### src/rtl/sevenseg_driver.sv
// sevenseg_driver: scans a 4-digit common-anode seven-segment display from a
// 16-bit hex value. New values are captured into a shadow set on load and
// moved to the display set only at a frame boundary, so a frame never tears.
// A short guard at the start of every digit dwell keeps all anodes off while
// the cathodes change, which prevents ghosting between neighbouring digits.
module sevenseg_driver #(
  parameter int REFRESH_BITS = 16,
  parameter int GUARD        = 4,
  parameter int BLINK_BITS   = 24
) (
  input  logic        CLK,
  input  logic        rst,
  input  logic        load,
  input  logic [15:0] data_in,
  input  logic [3:0]  dp_in,
  input  logic [3:0]  blank_in,
  input  logic [3:0]  blink_in,
  output logic        pending,
  output logic [3:0]  an,
  output logic [6:0]  seg,
  output logic        dp
);

  typedef struct packed {
    logic [15:0] data;
    logic [3:0]  dp;
    logic [3:0]  blank;
    logic [3:0]  blink;
  } digit_set_t;

  localparam logic [REFRESH_BITS-1:0] GUARD_CNT = REFRESH_BITS'(GUARD);

  digit_set_t              shadow_q, display_q;
  logic                    pending_q;
  logic [REFRESH_BITS-1:0] rcnt_q;
  logic [1:0]              idx_q;
  logic [BLINK_BITS-1:0]   bcnt_q;
  logic [3:0]              an_q, an_d;
  logic [6:0]              seg_q, seg_d;
  logic                    dp_q, dp_d;

  logic                    dwell_end;
  logic                    frame_end;
  logic                    dark;
  logic [3:0]              nibble;
  digit_set_t              load_set;

  assign dwell_end = &rcnt_q;
  assign frame_end = dwell_end && (idx_q == 2'd3);
  assign load_set  = '{data: data_in, dp: dp_in, blank: blank_in, blink: blink_in};

  // Next output values for the digit currently selected by idx_q.
  always_comb begin
    // NOTE: every signal gets a default before any branch so no latch is inferred.
    seg_d  = 7'h7F;
    nibble = display_q.data[{idx_q, 2'b00} +: 4];
    dark   = (rcnt_q < GUARD_CNT)
          || display_q.blank[idx_q]
          || (display_q.blink[idx_q] && bcnt_q[BLINK_BITS-1]);

    unique case (nibble)
      4'h0: seg_d = 7'b1000000;
      4'h1: seg_d = 7'b1111001;
      4'h2: seg_d = 7'b0100100;
      4'h3: seg_d = 7'b0110000;
      4'h4: seg_d = 7'b0011001;
      4'h5: seg_d = 7'b0010010;
      4'h6: seg_d = 7'b0000010;
      4'h7: seg_d = 7'b1111000;
      4'h8: seg_d = 7'b0000000;
      4'h9: seg_d = 7'b0010000;
      4'hA: seg_d = 7'b0001000;
      4'hB: seg_d = 7'b0000011;
      4'hC: seg_d = 7'b1000110;
      4'hD: seg_d = 7'b0100001;
      4'hE: seg_d = 7'b0000110;
      4'hF: seg_d = 7'b0001110;
      default: seg_d = 7'h7F;
    endcase

    an_d = ~(4'b0001 << idx_q);
    dp_d = ~display_q.dp[idx_q];
    if (dark) begin
      an_d  = 4'b1111;
      seg_d = 7'h7F;
      dp_d  = 1'b1;
    end
  end

  // Scan counters, shadow/display transfer and registered pin outputs.
  always_ff @(posedge CLK) begin
    if (rst) begin
      shadow_q  <= '0;
      display_q <= '0;
      pending_q <= 1'b0;
      rcnt_q    <= '0;
      idx_q     <= 2'd0;
      bcnt_q    <= '0;
      an_q      <= 4'b1111;
      seg_q     <= 7'h7F;
      dp_q      <= 1'b1;
    end else begin
      rcnt_q <= rcnt_q + REFRESH_BITS'(1);
      bcnt_q <= bcnt_q + BLINK_BITS'(1);
      if (dwell_end) idx_q <= idx_q + 2'd1;

      // NOTE: non-blocking assignment makes display_q take the pre-load
      // shadow when a load lands on the same edge as the frame boundary.
      if (frame_end) display_q <= shadow_q;
      if (load) begin
        shadow_q  <= load_set;
        pending_q <= 1'b1;
      end else if (frame_end) begin
        pending_q <= 1'b0;
      end

      an_q  <= an_d;
      seg_q <= seg_d;
      dp_q  <= dp_d;
    end
  end

  assign pending = pending_q;
  assign an      = an_q;
  assign seg     = seg_q;
  assign dp      = dp_q;

endmodule

### config.mk
export PLATFORM = asap7
export DESIGN_NAME = sevenseg_driver
export DESIGN_NICKNAME = d
export VERILOG_FILES = /design/src/rtl/sevenseg_driver.sv
export SDC_FILE = /design/constraint.sdc
export NUM_CORES = 1
export LEC_CHECK = 0
export BUFFER_PORTS_ARGS = -buffer_cell BUFx4_ASAP7_75t_R
export CORE_MARGIN = 1
export CORE_UTILIZATION = 38
export CORNER = TC
export DETAILED_ROUTE_END_ITERATION = 12
export MAX_ROUTING_LAYER = M5
export PLACE_DENSITY_LB_ADDON = 0.1
export SLEW_MARGIN = 25
export SYNTH_ARGS = -nofsm -noshare
export SYNTH_HDL_FRONTEND = slang
export SYNTH_SLANG_ARGS = --single-unit
### constraint.sdc
# times in ps, capacitances in fF
create_clock -name CLK -period 330 [get_ports CLK]
set_input_delay 33 -clock CLK [delete_from_list [all_inputs] [get_ports CLK]]
set_output_delay 33 -clock CLK [all_outputs]
set_load 1 [all_outputs]
Word level (Yosys, flattened, before mapping):

Memory sizes are Yosys's and may differ from the RTL's. A register that Yosys moved wholly into a read port is not among the register bits.
Index checks and enable logic that the tools add are counted.

* div/mod/pow operators: 0
* $add $sub $neg: 3
* mux-type cells: 8
* bitwise logic cells: 2
* order comparisons: 2
* shifts and indexed selects: 2
* equal/unequal tests: 1
* $mul: 0
* reductions and logical operators: 7

Operators by type and width (count)
* $add 24x1->24 const B: 1
* $add 16x1->16 const B: 1
* $lt 16x3->1 const B: 1
* $reduce_and 16->1: 1
* $shiftx 16x5->4: 1
* $bmux 1 s2: 3
* $mux 1: 5
* $not 4->4: 1
* $shl 1x2->4 const A: 1
* $lt 2x3->1 const B: 1
* $add 2x1->2 const B: 1
* $eq 2x2->1 const B: 1
* $logic_and 1x1->1: 2
* $logic_or 1x1->1: 2
* $reduce_bool 2->1: 1
* $reduce_or 2->1: 1
* $not 1->1: 1

* memories: 1
* RAM bits: 0
* bits in registers: 104
* input bits: 31
* logic and storage cells: 40
* latch bits: 0
* output and inout port bits: 13
* ROM bits: 112

Memory list
* (name not given): depth 16, bits a word 7, rd ports 1, clocked after memory_dff 1, write ports 0, RTL line 61 `unique case (nibble)`

Longest topological paths before layout:

Gate-level depths: netlist (run 1).

* depth in word-level cells: 5
* mapped depth: 7
* mapped depth without buffers: 5

Worst setup path after synthesis (run 1):

No wires, ideal clock.

* path type: register -> register
* from: register rcnt_q[2]
* to: register display_q[16] (netlist bit)
* path buffers: 1
* clock period less this slack: 320.9 ps
* required time: 309.9 ps
* cell stages (with the launch flop): 7
* slack: 9.1 ps
* arrival time: 300.8 ps
* setup time: 20.1 ps
* cell sequence: DFFHQNx1 -> OR5x1 -> OR5x1 -> OR3x1 -> BUFx3 -> NAND2x1 -> OA211x2

* longest elaborated chain between the ends: 2

RTL lines
* from (decl): RTL line 35 `logic [REFRESH_BITS-1:0] rcnt_q;`
* from (signal assigned): RTL line 103 `rcnt_q <= rcnt_q + REFRESH_BITS'(1);`
* $reduce_and 16->1: RTL line 48 `assign dwell_end = &rcnt_q;`
* $logic_and 1x1->1: RTL line 49 `assign frame_end = dwell_end && (idx_q == 2'd3);`
* to (signal assigned): RTL line 109 `if (frame_end) display_q <= shadow_q;`
* to (decl): RTL line 33 `digit_set_t shadow_q, display_q;`

Every way passes these cells.
A chain may end at the register's enable or synchronous reset.

Worst setup path in the final report (run 1):

* from: register rcnt_q[4]
* to: register display_q[0] (netlist bit)

The elaborated chain is that of the path after synthesis.

==> insert_results.sql, run 1 <==
INSERT INTO impl_metrics (metric_group, metric, value, unit) VALUES
('outcome', 'outcome', 'finished clean', ''),
('critical_path', 'timing.critical_path.slowest_cell_delay', '64', 'ps'),
('logic_synthesis', 'synth.lib_cells_used.distinct', '30', ''),
('logic_synthesis', 'synth-compound-area-share', '21.5', '%'),
('global_routing', 'grt_overflow_total', '0', ''),
('clock_tree', 'clkTransAtPathRegs', '31', 'ps'),
('floorplanning', 'floorplan.die.width', '15.7', 'um'),
('global_routing', 'grt.m3_usage', '10.1', '%'),
('routing', 'drt_wl_total', '1.13', 'mm'),
('clock_tree', 'cts_inserted_buffers', '9', ''),
('logic_synthesis', 'synthFlopType', 'DFFHQNx1', ''),
('global_routing', 'grt_max_degree', '60', ''),
('critical_path', 'critical_path.top_delay_family', 'simple AND/OR/NAND/NOR gates', ''),
('logic_synthesis', 'synthesis.nets', '542', ''),
('floorplanning', 'initial_core_util', '38.7', '%'),
('logic_synthesis', 'per_instance_average_area_after_synthesis', '0.139', 'sq um'),
('logic_synthesis', 'yosys.area_share.adder', '0.184', '%'),
('critical_path', 'critical_path_class', 'register to register', ''),
('critical_path', 'path_buf_inv', '1', ''),
('cells_and_area', 'design.final.nets', '623', ''),
('critical_path', 'timing.critical_path.cells', 'OR5x1 -> OR5x1 -> OR3x1 -> BUFx3 -> NAND2x1 -> OA211x2', ''),
('sta', 'timing.setup.tns', '0', 'ps'),
('min_path', 'hold_class', 'input port to register', ''),
('cells_and_area', 'layout_common_cells', 'DFFHQNx1, NAND2x1, OA211x2, INVx1, BUFx4', ''),
('place', 'gp_routability_congestion', '0.561', ''),
('critical_path', 'crit_path_frequent_cell', 'OR5x1', ''),
('routing', 'postRouteAntennaNets', '0', ''),
('clock_tree', 'cts.repair_timing.setup_buffer_count', '0', ''),
('power_and_ir_drop', 'power.ir.vdd_worst', '2360', 'uV'),
('clock_tree', 'ctsHtreeMaxLevel', '3', ''),
('global_routing', 'grt_first_pass_wirelength', '1.91', 'mm'),
('place', 'dp_hpwl', '808', 'um'),
('clock_tree', 'clkLatencyLatePin', '68', 'ps'),
('global_routing', 'grt.m2_usage', '15.3', '%'),
('sta', 'clock_skew', '5.03', 'ps'),
('cells_and_area', 'post-route-cell-area', '83.2', 'sq um'),
('global_routing', 'grtUsagem4', '1.43', '%'),
('power_and_ir_drop', 'fin_total_pwr', '723', 'uW'),
('global_routing', 'first_global_vias', '4198', ''),
('sta', 'final_max_slew_viol_count', '0', ''),
('critical_path', 'worstPathMaxFanout', '25', ''),
('clock_tree', 'cts.path.max_buffers', '2', ''),
('clock_tree', 'numClockSinks', '111', ''),
('cells_and_area', 'areaGrowthSynthToFinish', '17.0', '%'),
('logic_synthesis', 'post_synth_and_or_nand_nor_area_fraction', '23.6', '%'),
('floorplanning', 'placement_rows', '50', ''),
('routing', 'wl_per_cell', '1.63', 'um'),
('routing', 'drcViolationCount', '0', ''),
('place', 'portBuffers', '43', ''),
('routing', 'dr_total_vias', '4400', ''),
('global_routing', 'top_usage_layer', 'M2', ''),
('logic_synthesis', 'share_of_the_yosys_chip_area_belonging_to_registers', '45.5', '%'),
('place', 'placed_cells', '650', ''),
('critical_path', 'worst_setup_path_end_kind', 'register', ''),
('sta', 'setup_viol', '0', ''),
('cells_and_area', 'finalCoreUtilization', '45.3', '%'),
('cells_and_area', 'n_antenna_cell', '0', ''),
('floorplanning', 'fp.coreArea', '184', 'sq um'),
('global_routing', 'track_usage', '7.64', '%'),
('cells_and_area', 'finalNonFillerCells', '697', ''),
('sta', 'number_of_endpoints_with_negative_hold_slack_in_the_final_report', '0', ''),
('sta', 'fmax', '3130', 'MHz'),
('power_and_ir_drop', 'p_leak', '80.0', 'nW'),
('logic_synthesis', 'netlist_area_before_placement', '71.2', 'sq um'),
('clock_tree', 'tritoncts_clock_tree', 'done', ''),
('critical_path', 'critical_path.slowest_cell', 'DFFHQNx1', ''),
('place', 'placed_area', '78.7', 'sq um'),
('routing', 'number_of_design_rule_violations_left_by_the_first_detailed_router_iteration', '198', ''),
('routing', 'viasPerCell', '6.31', ''),
('critical_path', 'required', '385', 'ps'),
('critical_path', 'critical_path_arrival', '374', 'ps');
## Yosys cell counts, drive strengths merged (3+ instances only)
cell	count	area, sq um
AND2	27	2.36
AND3	25	2.19
AND4	4	0.408
AO21	5	0.437
AO211	9	2.10
AO221	7	1.02
AOI21	4	0.467
AOI211	7	1.22
BUF	29	2.30
DFFHQN	111	32.4
INV	54	2.36
NAND2	76	6.65
NOR2	3	0.262
OA21	3	0.306
OA211	64	7.46
OAI21	17	1.98
OR2	11	0.962
OR3	21	1.84
OR4	12	1.22
OR5	4	0.467
XNOR2	5	0.802
XOR2	7	1.12
## layer usage
metal	part of all wire [%]	wire (um)
M7	0	0
M6	0	0
M5	2.6	30
M4	4.1	47
M3	43	485
M2	50	571
## metrics by stage
step                      setup slack [ps]  hold WS, ps
after floorplan                       9.13         28.7
after CTS                             11.5         1.71
final                                 10.1         12.0
after global routing                 0.922         9.44
after detailed placement              11.4         56.4
after global placement                14.8         56.5
## registers in the layout (all words and copies together) (netlist names)
signal     cells
an             4
dp             1
idx_q          2
display_q     28
bcnt_q        24
pending        1
seg            7
rcnt_q        16
shadow_q      28
## repair_timing
| item | CTS | global route |
|---|---|---|
| hold endpoints to repair | 31 | 1 |
| hold buffers | 30 | 1 |
| resized for setup | 0 | 0 |
## kinds of logic after synthesis
logic type	count (synthesis)
fa+ha+maj	1
compound gates	118
buf+inv	83
simple gates	186
flops	111
xor+xnor	12
## worst paths after layout
kind	cells past startpoint	start	end
worst max-delay path	6	rcnt_q[4]	display_q[0]
worst min-delay path	4	rst	bcnt_q[5]
worst max register to register	6	rcnt_q[4]	display_q[0]
worst min register to register	1	bcnt_q[13]	bcnt_q[13]
## worst reg2reg max path, stage delays in order (launching register included)
cell	delay, ps
DFFHQNx1	64
OR5x1	55
OR5x1	53
OR3x1	38
BUFx3	42
NAND2x1	27
OA211x2	29
## layout make-up
cell class	count	area, sq um
clock buffers	14	2.06
multi-input cells	317	34.1
well taps	100	2.92
fillers	904	100
repair buffers	99	9.19
inverters	54	2.39
clock inverters	2	0.190
flip-flops and latches	111	32.4
## report_power, final
group | switching [mW] | internal, mW
Combinational | 0.0214 | 0.0330
Sequential | 0.00607 | 0.405
Clock | 0.133 | 0.124
Note: power is estimated with default switching activity, not from simulation.
==> run 2, diff against run 1 <==
- BUFFER_PORTS_ARGS: -buffer_cell BUFx4_ASAP7_75t_R -> not set
- CORE_UTILIZATION: 38 -> 35
- DONT_BUFFER_PORTS: not set -> 1
==> insert_results.sql, run 2 (synthesized netlist as in run 1, its figures left out) <==
INSERT INTO impl_metrics (metric_group, metric, value, unit) VALUES
('outcome', 'outcome', 'finished clean', ''),
('sta', 'final_max_slew_viol_count', '0', ''),
('cells_and_area', 'top_regs', 'display_q (28), shadow_q (28), bcnt_q (24)', ''),
('global_routing', 'grt_first_pass_wirelength', '1.98', 'mm'),
('sta', 'setup_viol', '0', ''),
('power_and_ir_drop', 'p_leak', '75.7', 'nW'),
('cells_and_area', 'final_common_cell', 'DFFHQNx1', ''),
('critical_path', 'crit_path_frequent_cell', 'OR5x1', ''),
('sta', 'max_slew_margin', '59.3', '%'),
('floorplanning', 'placement_rows', '52', ''),
('routing', 'drcViolationCount', '0', ''),
('cells_and_area', 'areaGrowthSynthToFinish', '14.3', '%'),
('power_and_ir_drop', 'power.ir.vdd_worst', '2150', 'uV'),
('cells_and_area', 'design.final.nets', '608', ''),
('clock_tree', 'root_buffer', 'BUFx4', ''),
('sta', 'min_period_over_period', '98.3', '%'),
('floorplanning', 'top_level_ports', '44', ''),
('cells_and_area', 'multiInputGateArea', '34.1', 'sq um'),
('sta', 'number_of_endpoints_with_negative_hold_slack_in_the_final_report', '0', ''),
('place', 'placed_area', '74.2', 'sq um'),
('clock_tree', 'cts.repair_timing.setup_buffer_count', '0', ''),
('routing', 'topRoutingLayerUsed', 'M5', ''),
('clock_tree', 'cts.path.max_buffers', '2', ''),
('critical_path', 'critical_path.slowest_cell', 'DFFHQNx1', ''),
('power_and_ir_drop', 'net_switching_power', '165', 'uW'),
('routing', 'postRouteAntennaNets', '0', ''),
('sta', 'timing.setup.tns', '0', 'ps'),
('routing', 'route.m3.wl', '514', 'um'),
('sta', 'grt_setup_unrepaired', 'false', ''),
('floorplanning', 'fp.coreArea', '199', 'sq um'),
('critical_path', 'r2r_setup_slack', '6', 'ps'),
('global_routing', 'first_global_vias', '4303', ''),
('floorplanning', 'floorplan.die.width', '16.3', 'um'),
('critical_path', 'startpoint_type', 'register', ''),
('critical_path', 'ff2ff_path_depth', '7', ''),
('place', 'dp_hpwl', '807', 'um'),
('routing', 'dr_total_vias', '4499', ''),
('power_and_ir_drop', 'cellInternalPower', '561', 'uW'),
('min_path', 'min-delay-start', 'data_in[12]', ''),
('routing', 'm2Wirelength', '594', 'um'),
('clock_tree', 'ctsHtreeMaxLevel', '3', ''),
('cells_and_area', 'layout_common_cells', 'DFFHQNx1, NAND2x1, OA211x2, BUFx2, INVx1', ''),
('critical_path', 'worstPathMaxFanout', '27', ''),
('clock_tree', 'cts.repair.resized', '0', ''),
('floorplanning', 'height_of_the_die', '16.3', 'um'),
('cells_and_area', 'final_layout_size_suffix_gt1_share', '39.3', '%'),
('global_routing', 'track_usage', '7.40', '%'),
('cells_and_area', 'n_antenna_cell', '0', ''),
('global_routing', 'grt_overflow_total', '0', ''),
('clock_tree', 'tritoncts_clock_tree', 'done', ''),
('critical_path', 'reg2reg_to', 'pending', ''),
('power_and_ir_drop', 'seq_power_share', '56.8', '%'),
('min_path', 'hold_class', 'input port to register', ''),
('sta', 'slew_at_the_pin_with_the_worst_max_slew_slack', '130', 'ps'),
('cells_and_area', 'post-route-cell-area', '81.4', 'sq um'),
('place', 'portBuffers', '0', ''),
('clock_tree', 'numClockSinks', '111', ''),
('power_and_ir_drop', 'power.density', '8930', 'mW/mm^2'),
('sta', 'fmax', '3080', 'MHz'),
('clock_tree', 'cts_inserted_buffers', '9', ''),
('power_and_ir_drop', 'power_frac_comb', '6.6', '%'),
('sta', 'clock_skew', '5.18', 'ps'),
('critical_path', 'timing.critical_path.slowest_cell_delay', '71', 'ps'),
('cells_and_area', 'finalCoreUtilization', '40.8', '%'),
('critical_path', 'worst_setup_path_end_kind', 'register', ''),
('power_and_ir_drop', 'power.share.switching', '22.7', '%'),
('critical_path', 'critical_path_arrival', '391', 'ps'),
('routing', 'detailroute.wirelength.m4', '54', 'um'),
('run', 'maxCapViolCount', '0', ''),
('routing', 'firstDrtPassIters', '4', ''),
('place', 'gp_routability_congestion', '0.586', ''),
('min_path', 'hold_end', 'shadow_q[24]', ''),
('clock_tree', 'clkTransAtPathRegs', '33', 'ps'),
('critical_path', 'timing.critical_path.cells', 'OR5x1 -> OR5x1 -> OR3x1 -> BUFx6f -> AO21x1 -> BUFx2 -> AND2x2', ''),
('routing', 'wl_per_cell', '1.74', 'um'),
('critical_path', 'critical_path_class', 'register to register', ''),
('cells_and_area', 'finalNonFillerCells', '686', ''),
('critical_path', 'cp-startpoint', 'rcnt_q[0]', ''),
('sta', 'finalWorstPathRequiredPeriod', '324', 'ps'),
('critical_path', 'required', '397', 'ps'),
('place', 'placed_cells', '609', ''),
('cells_and_area', 'final.fill_count', '977', ''),
('global_routing', 'grt_max_degree', '76', ''),
('critical_path', 'r2r-start', 'rcnt_q[0]', ''),
('floorplanning', 'dieArea', '264', 'sq um'),
('power_and_ir_drop', 'clkPwrFrac', '36.6', '%'),
('cells_and_area', 'ff_latch_area', '32.4', 'sq um'),
('min_path', 'hold_depth', '3', ''),
('clock_tree', 'clkLatencyLatePin', '68', 'ps'),
('floorplanning', 'initial_core_util', '35.7', '%'),
('routing', 'number_of_design_rule_violations_left_by_the_first_detailed_router_iteration', '117', ''),
('routing', 'drt_wl_total', '1.19', 'mm'),
('routing', 'viasPerCell', '6.56', '');
==> run 2: cell types whose count changed in the layout (fill, tap and decap cells not counted), sizes merged <==
cell     change
CKINVDC      +2
BUF         -15
INV          -2
==> run 2: final cells by class <==
class	count	area share (%)
Sequential cell	111	39.8
Inverter	54	2.94
Multi-Input combinational cell	317	41.9
Tap cell	104	3.73
Clock buffer	14	2.56
Timing Repair Buffer	84	8.22
Clock inverter	2	0.824
==> run 2: layer usage <==
layer,vias up,global-route usage (%)
M1,1895,-
M4,23,1.44
M3,111,9.92
M6,0,-
M5,0,1.85
M2,2470,14.7
M7,-,-
==> run 2: worst max path at each step <==
stage	end	slack (ps)	cells past startpoint
6_report	pending	6	7
4_1_cts	pending	8	7
3_3_place_gp	display_q[17]	20	6
3_5_place_dp	display_q[15]	16	6
5_1_grt	pending	0.5	7
2_1_floorplan	display_q[16]	9	6
==> run 2: critical path, delay by kind of cell (launching register included) <==
kind	cells	cell delay, ps
DFF	1	71
buffers and inverters	2	53
AOI/OAI and AO/OA	1	28
and+or+nand+nor	4	165
==> run 2: what timing repair did <==
action,in CTS,in global routing
hold endpoints to repair,45,0
endpoints found under the setup margin,0,0
hold buffers,61,0
==> run 2: per-stage QoR <==
step / hold WS [ps] / power [mW] / setup slack (ps)
after floorplan: 28.7 / 0.461 / 9.13
after global placement: 29.8 / 0.464 / 19.5
after detailed placement: 29.6 / 0.465 / 15.5
after CTS: 4.30 / 0.732 / 7.51
after global routing: 1.65 / 0.746 / 0.531
final: 7.49 / 0.727 / 5.77
==> run 2: power by group through the flow <==
stage                     clock network, mW  logic, mW  registers [mW]
after floorplan                           0     0.0309           0.430
after global placement                    0     0.0344           0.430
after detailed placement                  0     0.0347           0.430
after CTS                             0.271     0.0485           0.412
after global routing                  0.282     0.0512           0.413
final                                 0.266     0.0481           0.412
